==> src/rtl/door_pkg.sv <==
// rtl/door_pkg.sv - channel indices and reset values shared by the door sensor conditioner
package door_pkg;

  localparam int NUM_CH = 7;

  localparam int CH_PA = 0;
  localparam int CH_PP = 1;
  localparam int CH_MO = 2;
  localparam int CH_R  = 3;
  localparam int CH_L  = 4;
  localparam int CH_M  = 5;
  localparam int CH_LK = 6;

  // Lock resets high so the door stays locked until lk_raw is proven low.
  localparam logic [NUM_CH-1:0] RST_Q = 7'b1000000;

endpackage

==> src/rtl/sensor_debounce.sv <==
// rtl/sensor_debounce.sv - one channel: 2-flop synchroniser plus debounce counter
// Optional SENSOR_GLITCH_CNT_EN adds the rejected-glitch strobe.
module sensor_debounce #(
  parameter int   DEB_CYCLES = 4,
  parameter int   CNT_W      = 8,
  parameter logic RST_VAL    = 1'b0
) (
  input  logic clk,
  input  logic reset,
  input  logic raw,
  input  logic q,
  output logic q_nxt
`ifdef SENSOR_GLITCH_CNT_EN
  ,
  output logic glitch
`endif
);

  localparam logic [CNT_W-1:0] TERM = CNT_W'(DEB_CYCLES - 1);

  logic             s1;
  logic             s2;
  logic [CNT_W-1:0] cnt;
  logic [CNT_W-1:0] cnt_nxt;

  // The stable level itself is held by the caller; this block only decides its next value.
  always_comb begin
    q_nxt   = q;
    cnt_nxt = '0;
    if (s2 != q) begin
      if (cnt == TERM) begin
        q_nxt = ~q;
      end else begin
        cnt_nxt = cnt + 1'b1;
      end
    end
  end

`ifdef SENSOR_GLITCH_CNT_EN
  assign glitch = (s2 == q) && (cnt != '0);
`endif

  always_ff @(posedge clk or negedge reset) begin
    if (!reset) begin
      s1  <= RST_VAL;
      s2  <= RST_VAL;
      cnt <= '0;
    end else begin
      s1  <= raw;
      s2  <= s1;
      cnt <= cnt_nxt;
    end
  end

endmodule

==> src/rtl/door_sensor_conditioner.sv <==
// rtl/door_sensor_conditioner.sv - debounce, pa hold stretch, mo edge pulse and sticky limit fault
// Optional SENSOR_GLITCH_CNT_EN adds the saturating glitch_cnt output.
module door_sensor_conditioner
  import door_pkg::*;
#(
  parameter int DEB_CYCLES  = 4,
  parameter int HOLD_CYCLES = 16,
  parameter int CNT_W       = 8
) (
  input  logic       clk,
  input  logic       reset,
  input  logic       pa_raw,
  input  logic       pp_raw,
  input  logic       mo_raw,
  input  logic       r_raw,
  input  logic       l_raw,
  input  logic       m_raw,
  input  logic       lk_raw,
  output logic       pa_q,
  output logic       pp_q,
  output logic       mo_q,
  output logic       r_q,
  output logic       l_q,
  output logic       m_q,
  output logic       lk_q,
  output logic       mo_rise,
  output logic       limit_fault
`ifdef SENSOR_GLITCH_CNT_EN
  ,
  output logic [7:0] glitch_cnt
`endif
);

  logic [NUM_CH-1:0] raw_v;
  logic [NUM_CH-1:0] q_v;
  logic [NUM_CH-1:0] q_nxt_v;
  logic [15:0]       h;
  logic [15:0]       h_nxt;

  assign raw_v = {lk_raw, m_raw, l_raw, r_raw, mo_raw, pp_raw, pa_raw};

`ifdef SENSOR_GLITCH_CNT_EN
  logic [NUM_CH-1:0] glitch_v;
`endif

  for (genvar i = 0; i < NUM_CH; i++) begin : g_ch
    sensor_debounce #(
      .DEB_CYCLES(DEB_CYCLES),
      .CNT_W     (CNT_W),
      .RST_VAL   (RST_Q[i])
    ) u_deb (
      .clk  (clk),
      .reset(reset),
      .raw  (raw_v[i]),
      .q    (q_v[i]),
      .q_nxt(q_nxt_v[i])
`ifdef SENSOR_GLITCH_CNT_EN
      ,
      .glitch(glitch_v[i])
`endif
    );
  end

  assign pp_q = q_v[CH_PP];
  assign mo_q = q_v[CH_MO];
  assign r_q  = q_v[CH_R];
  assign l_q  = q_v[CH_L];
  assign m_q  = q_v[CH_M];
  assign lk_q = q_v[CH_LK];

  always_comb begin
    h_nxt = '0;
    if (q_v[CH_PA]) begin
      h_nxt = 16'(HOLD_CYCLES);
    end else if (h != '0) begin
      h_nxt = h - 16'd1;
    end
  end

  // Derived outputs use next-state values so they line up with the debounced levels.
  always_ff @(posedge clk or negedge reset) begin
    if (!reset) begin
      q_v         <= RST_Q;
      h           <= '0;
      pa_q        <= 1'b0;
      mo_rise     <= 1'b0;
      limit_fault <= 1'b0;
    end else begin
      q_v         <= q_nxt_v;
      h           <= h_nxt;
      pa_q        <= q_nxt_v[CH_PA] | (h_nxt != '0);
      mo_rise     <= q_nxt_v[CH_MO] & ~q_v[CH_MO];
      limit_fault <= limit_fault | (q_nxt_v[CH_R] & (q_nxt_v[CH_L] | q_nxt_v[CH_M]));
    end
  end

`ifdef SENSOR_GLITCH_CNT_EN
  logic [8:0] gsum;

  always_comb begin
    gsum = {1'b0, glitch_cnt};
    for (int i = 0; i < NUM_CH; i++) begin
      gsum = gsum + 9'(glitch_v[i]);
    end
  end

  always_ff @(posedge clk or negedge reset) begin
    if (!reset) begin
      glitch_cnt <= '0;
    end else begin
      glitch_cnt <= (gsum > 9'd255) ? 8'hFF : gsum[7:0];
    end
  end
`endif

endmodule
==> config.mk <==
export PLATFORM = ihp-sg13g2
export DESIGN_NAME = door_sensor_conditioner
export DESIGN_NICKNAME = d
export VERILOG_FILES = /design/src/rtl/door_pkg.sv /design/src/rtl/sensor_debounce.sv /design/src/rtl/door_sensor_conditioner.sv
export SDC_FILE = /design/constraint.sdc
export NUM_CORES = 1
export LEC_CHECK = 0
export BUFFER_PORTS_ARGS = -buffer_cell sg13g2_buf_2
export CAP_MARGIN = 40
export CORE_ASPECT_RATIO = 0.9
export CORE_MARGIN = 24
export CORE_UTILIZATION = 50
export CTS_CLUSTER_SIZE = 6
export DETAILED_ROUTE_END_ITERATION = 7
export PLACE_DENSITY = 0.7
export SYNTH_ARGS = -nofsm -noshare
export SYNTH_HDL_FRONTEND = slang
export SYNTH_SLANG_ARGS = --single-unit
==> constraint.sdc <==
create_clock -name clk -period 1.2 [get_ports clk]
set_input_delay 0.06 -clock clk [delete_from_list [all_inputs] [get_ports clk]]
set_output_delay 0.06 -clock clk [all_outputs]
set_load 0.02 [all_outputs]
==> Yosys cells after proc, flatten, opt, wreduce, memory -nomap -nowiden <==
Index checks and enable logic that the tools add are counted.
{ "word_totals": {"out_inout_bits": 9, "in_bits": 9, "elab_cells": 92, "reg_bits": 96} }
{ "op_classes": {"reduce_logical": 4, "bitwise": 12, "n_eq_ne": 14, "add_sub_neg": 8, "mux": 26} }
{ "ops": {"columns": ["cell", "count"], "rows": [
  ["two-way mux 8 bit", 14],
  ["adder 8 x 1 -> 8 bit, second input constant", 7],
  ["== test 8 x 2 -> 1 bit, second input constant", 7],
  ["two-way mux 16 bit", 2],
  ["nonzero test 16 bit", 2],
  ["subtractor 16 x 1 -> 16 bit, second input constant", 1],
  ["two-way mux 1 bit", 10],
  ["inequality test 1 bit", 7],
  ["NOT 1 bit", 7],
  ["AND reduction 2 bit", 2],
  ["OR 1 bit", 3],
  ["bitwise AND 1 bit", 2]
]} }

==> Longest topological paths before layout <==
Gate-level depths: netlist of run 1.
{ "depth": {"depth_word": 6, "depth_mapped": 7, "ltp_nobuf": 5} }

==> Hierarchy <==
Synthesis of run 1 repeated with hierarchy kept, for this count alone.
{ "unflattened": {"cells_unflattened": 412, "area_unflattened_um2": 8023.3} }
{ "modules_own_cells": {"columns": ["module", "area_each_um2", "cells_each", "seq_area_each_um2", "n_inst"], "rows": [
  ["sensor_debounce at g_ch[0].u_deb ...", 881.8, 47, 489.9, 6],
  ["door_sensor_conditioner", 1881.5, 85, 1273.7, 1],
  ["sensor_debounce at g_ch[6].u_deb", 851.0, 45, 489.9, 1]
]} }

==> Worst setup path before layout of run 1 <==
Ideal clock, no wire load.
{ "synth_timing": {"path_kind": "reg2reg", "startpoint": "register h[2]", "endpoint": "register h[12]", "t_required_ns": 1.077, "synth_period_minus_slack_ns": 1.027, "n_path_buf": 1, "setup_time_ns": 0.123, "arrival_ns": 0.904, "path_stages_with_launch": 7, "setup_slack_ns": 0.173, "cell_sequence": "dfrbpq_1 or4_1 or3_2 nand2b_1 nand2b_2 buf_8 a21oi_1"} }
{ "synth_via": {"elab_chain_len": 3, "word_cells_on_any_way": 4, "cone_classes": "1 x add/sub; 2 x mux; 1 x reduce/logical"} }
{ "synth_rtl": {"columns": ["item", "line", "source"], "rows": [
  ["from (decl)", "door_sensor_conditioner.sv:37", "logic [15:0] h;"],
  ["from (signal assigned)", "door_sensor_conditioner.sv:90", "h <= h_nxt;"],
  ["subtractor 16 x 1 -> 16 bit or nonzero test 16 bit (tied branches)", "door_sensor_conditioner.sv:76, door_sensor_conditioner.sv:75", null],
  ["two-way mux 16 bit (*)", "door_sensor_conditioner.sv:75", "end else if (h != '0) begin"],
  ["two-way mux 16 bit (*)", "door_sensor_conditioner.sv:73", "if (q_v[CH_PA]) begin"],
  ["net h_nxt[12]", "door_sensor_conditioner.sv:38", "logic [15:0] h_nxt;"]
]} }
Mark *: on every way through the listed nets, which the timed path passes. The rest lies on a longest branch.
A chain may end at the register's enable or synchronous reset.

==> Worst setup path after layout of run 1 <==
{ "layout_timing": {"startpoint": "register h[4]", "endpoint": "register h[9]"} }
Same word-level chain as after synthesis.

==> metrics, run 1 <==
status=finished, violations left; failing checks=max-fanout violations; Pins Over Slew Limit=0; post-synthesis sequential area ratio=64.2%; clk slew on worst S/H paths=0.04 ns; RePlAce Congestion=0.460; sequential fraction of design power=64.1%; core area=0.0139 mm^2; Synth Register Bits=96; ANT nets after route=0; row cnt=29; Final Skew=0.00415 ns; H-tree Lvls=4; HP Class=input port to flop; Fillers=704; Cell Chain, Critical Path=or4_1 -> or3_2 -> nor3_1 -> xnor2_1 -> nor2_1; Final Critical Period=1.12 ns; grt ovf=0; RSZ-0062 raised after global routing=false; chip height=163 um; switching power=1.68 mW; antenna fix cells=0; critical path arrival=1.35 ns; Die Area=0.0286 mm^2; Peak Freq=889 MHz; DRT Pass-1 Iters=4; Setup crit start=h[4]$_DFF_PN0_; Storage cell area=0.00470 mm^2; setup violators final=0; pwr dens=1020 mW/mm^2; VDD IR max=0.0101 V; Yosys top cell area share=64.2%; R2R depth=5; Avg Vias per Cell=6.10; max-fanout violation count=1; Clock Power Share=20.9%; Reg2Reg Setup Slack=0.08 ns; Setup TNS=0 ns; Syn-to-layout area delta=11.4%; worst hold margin=0.182 ns; final net count=430; post-synthesis area per instance=20.5 um^2; WP buf/inv=0; Sw Ratio=20.2%; synth warn=1; Mapped Nets=366; count of different cell masters after synthesis=27; CP required=1.42 ns; Worst R2R Start=h[4]$_DFF_PN0_; gr usage total=4.69%; cell taking the most area after synthesis=dfrbpq_1; top cells by area, synth=dfrbpq_1, nor2_1, xnor2_1, xor2_1, nand2_1; clock latency at the later pin of the worst-skew pair=0.34 ns; I/O Pins=18; ys flop type=dfrbpq_1; Avg WL per Cell=21.2 um; CTS tree=done; Slowest-stage cell, CP=or4_1; CTS buffer count=17; element type at the critical path start=flop; Int Power=6.63 mW; # DRC=0; Bufs on Longest Clock Path=2; Tapcells=0; max_cap viols=0; Worst setup EP type=flop; clk root buf=buf_4; Mapped Area=0.00733 mm^2; fin util=58.6%; vias in the first global route=2764; Final Hold Fails=0; Iteration-0 DRC Markers=179; CP Max Fanout=5; Post-DP HPWL=6.25 mm; Crit Path Category=flop to flop; Die X-Extent=176 um; CP Depth=5; area of the multi-input gates=0.00254 mm^2; share of post-route cells with drive strength above 1=12.2%; Combinational Power Share=15.0%; IO Port Bufs=17; initial antenna violation count=0; Reg-to-Reg End=h[9]$_DFF_PN0_; Slew @ Worst Pin=0.320 ns; Slew headroom=87.2%; CTS Sinks=96; starting density of the core=52.6%; Routed WL=8.88 mm; Leakage=407 nW; Final Cycle Share=93.7%; CP delay by family, top=simple AND/OR/NAND/NOR gates; gate count of the mapped netlist=357; vias post-DR=2554; pin count of the biggest net entering global routing=17; first-pass GRT wire length=15.8 mm; CP Capture Point=h[9]$_DFF_PN0_; critical path's largest stage delay=0.23 ns
-- area by class of cell --
type | instances | area share [%]
sequential | 96 | 57.6
multi-input combinational | 248 | 31.1
timing repair buffer | 47 | 5.78
clock buffer | 17 | 4.80
inverter | 11 | 0.733
-- worst min-delay path by stage --
stage                 from                         end  cells after the start
global placement     l_raw  g_ch[4].u_deb.s1$_DFF_PN0_                      1
floorplan           pa_raw  g_ch[0].u_deb.s1$_DFF_PN0_                      0
detailed placement  pa_raw  g_ch[0].u_deb.s1$_DFF_PN0_                      1
CTS                  l_raw  g_ch[4].u_deb.s1$_DFF_PN0_                      2
finish               l_raw  g_ch[4].u_deb.s1$_DFF_PN0_                      2
global route        pa_raw  g_ch[0].u_deb.s1$_DFF_PN0_                      2
-- logic make-up after synthesis --
group,synth area share (%)
simple gates,19.4
flops,64.2
mux,0.990
compound gates,3.02
xor+xnor,11.1
buf+inv,1.34
-- repair_timing --
action                                  CTS  global route
endpoints found under the setup margin    0            10
hold endpoints to repair                 10             0
hold buffers                              8             0
setup buffers                             0             4
resized for setup                         0             1
-- per-layer routing --
layer   GRT usage (%)  up-vias  wire length (um)
Metal1              -     1388                 -
Metal3           7.13       21              3780
Metal5              0        -                 0
Metal4              0        0                47
Metal2           12.2     1145              5050
-- cell usage after synthesis, types with 3 or more instances --
library cell / number
dfrbpq_1: 96
nor2b_1: 4
xor2_1: 27
o21ai_1: 10
nand2b_1: 4
nand3_1: 16
mux2_1: 4
nand2_1: 28
and2_1: 4
a21oi_1: 13
inv_1: 11
xnor2_1: 29
nor3_1: 6
or3_2: 3
nand4_1: 7
or4_1: 4
nor4_1: 9
nor2_1: 71
nand2b_2: 3
-- registers in the layout, indices dropped and copies added, names as in the netlist --
signal	flops
g_ch.u_deb.cnt	56
h	16
g_ch.u_deb.s1	7
g_ch.u_deb.s2	7
q_v	7
limit_fault	1
mo_rise	1
pa_q	1
-- through the flow --
| stage | power (mW) | cell area (um^2) | std cells | setup WS (ns) |
|---|---|---|---|---|
| 2_1_floorplan | 6.22 | 7330 | 357 | 0.173 |
| 3_3_place_gp | 6.53 | 7600 | 390 | 0.0769 |
| 5_1_grt | 8.69 | 8170 | 419 | 0.00558 |
| 4_1_cts | 8.33 | 8130 | 415 | 0.0289 |
| 3_5_place_dp | 6.57 | 7600 | 390 | 0.0393 |
| 6_report | 8.31 | 8170 | 419 | 0.0756 |
-- power groups by stage --
stage,Combinational (mW),Clock (mW),Sequential [mW]
6_report,1.25,1.73,5.33
5_1_grt,1.42,1.89,5.38
4_1_cts,1.23,1.77,5.33
3_5_place_dp,1.20,0,5.37
3_3_place_gp,1.18,0,5.35
2_1_floorplan,0.864,0,5.36
-- worst reg2reg max path: stages (launching register included) --
cell	delay, ns
dfrbpq_1	0.20
or4_1	0.23
or3_2	0.22
nor3_1	0.17
xnor2_1	0.13
nor2_1	0.05
-- placed cells by master, fill, tap and decap left out, types with 3 or more instances in the layout --
cell	n
buf_1	15
dfrbpq_1	96
xor2_1	27
o21ai_1	10
xnor2_1	29
nor4_1	8
buf_8	17
buf_2	23
or3_2	3
nor3_1	6
nand2b_2	3
and2_1	4
or4_1	4
nor2b_1	4
nand4_1	7
nand3_1	16
dlygate4sd3_1	8
mux2_1	4
inv_1	11
nor2_1	71
a21oi_1	13
nand2_1	28
nand2b_1	4
Note: power is estimated with default switching activity, not from simulation.
==> run 2, diff against run 1 <==
--- a/config.mk
+++ b/config.mk
@@ -12,6 +12,7 @@
 export CORE_UTILIZATION = 50
 export CTS_CLUSTER_SIZE = 6
 export DETAILED_ROUTE_END_ITERATION = 7
+export GPL_TIMING_DRIVEN = 0
 export PLACE_DENSITY = 0.7
 export SYNTH_ARGS = -nofsm -noshare
 export SYNTH_HDL_FRONTEND = slang
==> constraint.sdc (replaced) <==
create_clock -name clk -period 1.2 [get_ports clk]
set_input_delay 0.06 -clock clk [delete_from_list [all_inputs] [get_ports clk]]
set_output_delay 0.06 -clock clk [all_outputs]
set_load 0.05 [all_outputs]
==> run 2 against run 1 <==
Compared with the run above: the flow still finishes with violations (max-fanout violations); routed wire length up 4.1%; maximum frequency fell by 2.3%; largest cell class unchanged; non-clock buffer count rose by 6; critical path depth up 2; setup slack worse by 0.027 ns; first-iteration DRC count is 57% lower; hold slack gained 0.0075 ns; clock skew about the same; total power up 2.6%; combinational power rose by 18%; clock power about the same; sequential power hardly changed; critical endpoint is now h[13]$_DFF_PN0_.
==> metrics, run 2 (synthesized netlist as in run 1, its figures left out) <==
Syn-to-layout area delta=12.7%; Peak Freq=868 MHz; clk root buf=buf_4; clock latency at the later pin of the worst-skew pair=0.33 ns; element type at the critical path start=flop; Routed WL=9.24 mm; CTS Sinks=96; vias post-DR=2598; Int Power=6.71 mW; vias in the first global route=2742; Setup TNS=0 ns; WL Metal4=97 um; sequential fraction of design power=62.5%; HP Class=input port to flop; Metal3 wire length=4.01 mm; Final WS setup=0.0485 ns; Pins Over Slew Limit=0; chip height=163 um; Crit Path Category=flop to flop; Tapcells=0; critical path's largest stage delay=0.23 ns; commonest non-fill, non-tap cell in the layout=dfrbpq_1; Worst setup EP type=flop; VDD IR max=0.0114 V; switching power=1.81 mW; pin count of the biggest net entering global routing=17; most used cell, CP=buf_8; CTS tree=done; Leakage=409 nW; critical path arrival=1.36 ns; initial antenna violation count=0; Avg WL per Cell=21.7 um; Slowest-stage cell, CP=or4_1; H-tree Lvls=4; first-pass GRT wire length=15.7 mm; max_cap viols=0; biggest regs=g_ch.u_deb.cnt (56), h (16); I/O Pins=18; most frequent cells in the layout=dfrbpq_1, nor2_1, xnor2_1; Top reg by flops=g_ch.u_deb.cnt; max-fanout violation count=1; pwr dens=1030 mW/mm^2; Final Cycle Share=96.0%; Routed Metal2 length=5.13 mm; IO Port Bufs=17; Avg Vias per Cell=6.11; Slew @ Worst Pin=0.343 ns; core area=0.0139 mm^2; clk slew on worst S/H paths=0.03 ns; Final Critical Period=1.15 ns; starting density of the core=52.6%; Post-DP HPWL=6.54 mm; row cnt=29; CP required=1.41 ns; Die X-Extent=176 um; Final Hold Fails=0; CP Max Fanout=8; gr usage total=4.70%; Sw Ratio=21.2%; ANT nets after route=0; Die Area=0.0286 mm^2; final net count=436; Cell Chain, Critical Path=or4_1 -> or3_2 -> nand2b_1 -> nand2b_2 -> buf_8 -> buf_8 -> a21oi_1; fin util=59.2%; dpl ws=-0.128 ns; CTS buffer count=17; Largest register FFs=56; RePlAce Congestion=0.459; share of post-route cells with drive strength above 1=12.7%; Final Skew=0.00411 ns; Iteration-0 DRC Markers=77; # DRC=0; DRT Pass-1 Iters=4; setup violators final=0; status=finished, violations left; Slew headroom=86.3%; grt ovf=0; Clock Power Share=20.2%; antenna fix cells=0; Bufs on Longest Clock Path=2; Combinational Power Share=17.3%; failing checks=max-fanout violations
run 2: area by class of cell:
type                    count  area, um^2
flip-flops and latches     96        4710
inverters                  11        59.9
plain buffers               2        38.1
multi-input cells         248        2580
repair buffers             51         483
clock buffers              17         392
fillers                   676        5680
run 2: final timing paths:
path                                                  from                              to  slack, ns  cells after the start
worst max register to register              h[4]$_DFF_PN0_                 h[13]$_DFF_PN0_       0.05                      7
worst min register to register  g_ch[6].u_deb.s1$_DFF_PN1_      g_ch[6].u_deb.s2$_DFF_PN1_       0.19                      0
worst min-delay path                                pa_raw      g_ch[0].u_deb.s1$_DFF_PN0_       0.19                      2
max in group asynchronous                            reset  g_ch[5].u_deb.cnt[7]$_DFF_PN0_       0.69                      4
min in group asynchronous                            reset  g_ch[3].u_deb.cnt[6]$_DFF_PN0_       0.21                      3
worst max-delay path                        h[4]$_DFF_PN0_                 h[13]$_DFF_PN0_       0.05                      7
run 2: power by group through the flow:
stage / Clock, mW / Combinational (mW) / Sequential [mW]
detailed placement: 0 / 1.36 / 5.37
global route: 1.90 / 1.63 / 5.38
CTS: 1.77 / 1.43 / 5.32
global placement: 0 / 1.31 / 5.35
floorplan: 0 / 0.879 / 5.45
finish: 1.72 / 1.48 / 5.33
run 2: repair_timing:
item	CTS	global route
hold buffers	7	0
endpoints found under the setup margin	8	9
resized for setup	3	8
endpoints found under the hold margin	7	0
setup buffers	2	6
pin swaps	1	5
run 2: metrics by stage:
step	instances	power, mW	hold slack, ns	instance area [um^2]
detailed placement	393	6.73	0.153	7620
finish	425	8.52	0.189	8260
CTS	419	8.52	0.167	8160
global route	425	8.91	0.156	8260
global placement	374	6.67	0.151	7480
floorplan	357	6.33	0.0922	7330
run 2: worst max-delay path, delay by kind of cell, from the launching register on:
family	cells	cell delay (ns)
AO/OA/AOI/OAI	1	0.03
buffers and inverters	2	0.16
flip-flops	1	0.20
AND/OR/NAND/NOR	4	0.64
run 2: per-layer routing:
metal / share of wire (%) / track usage, % / up-vias
Metal1: - / - / 1406
Metal2: 56 / 11.6 / 1162
Metal3: 43 / 7.62 / 28
Metal4: 1.0 / 0 / 2
Metal5: 0.087 / 0 / -
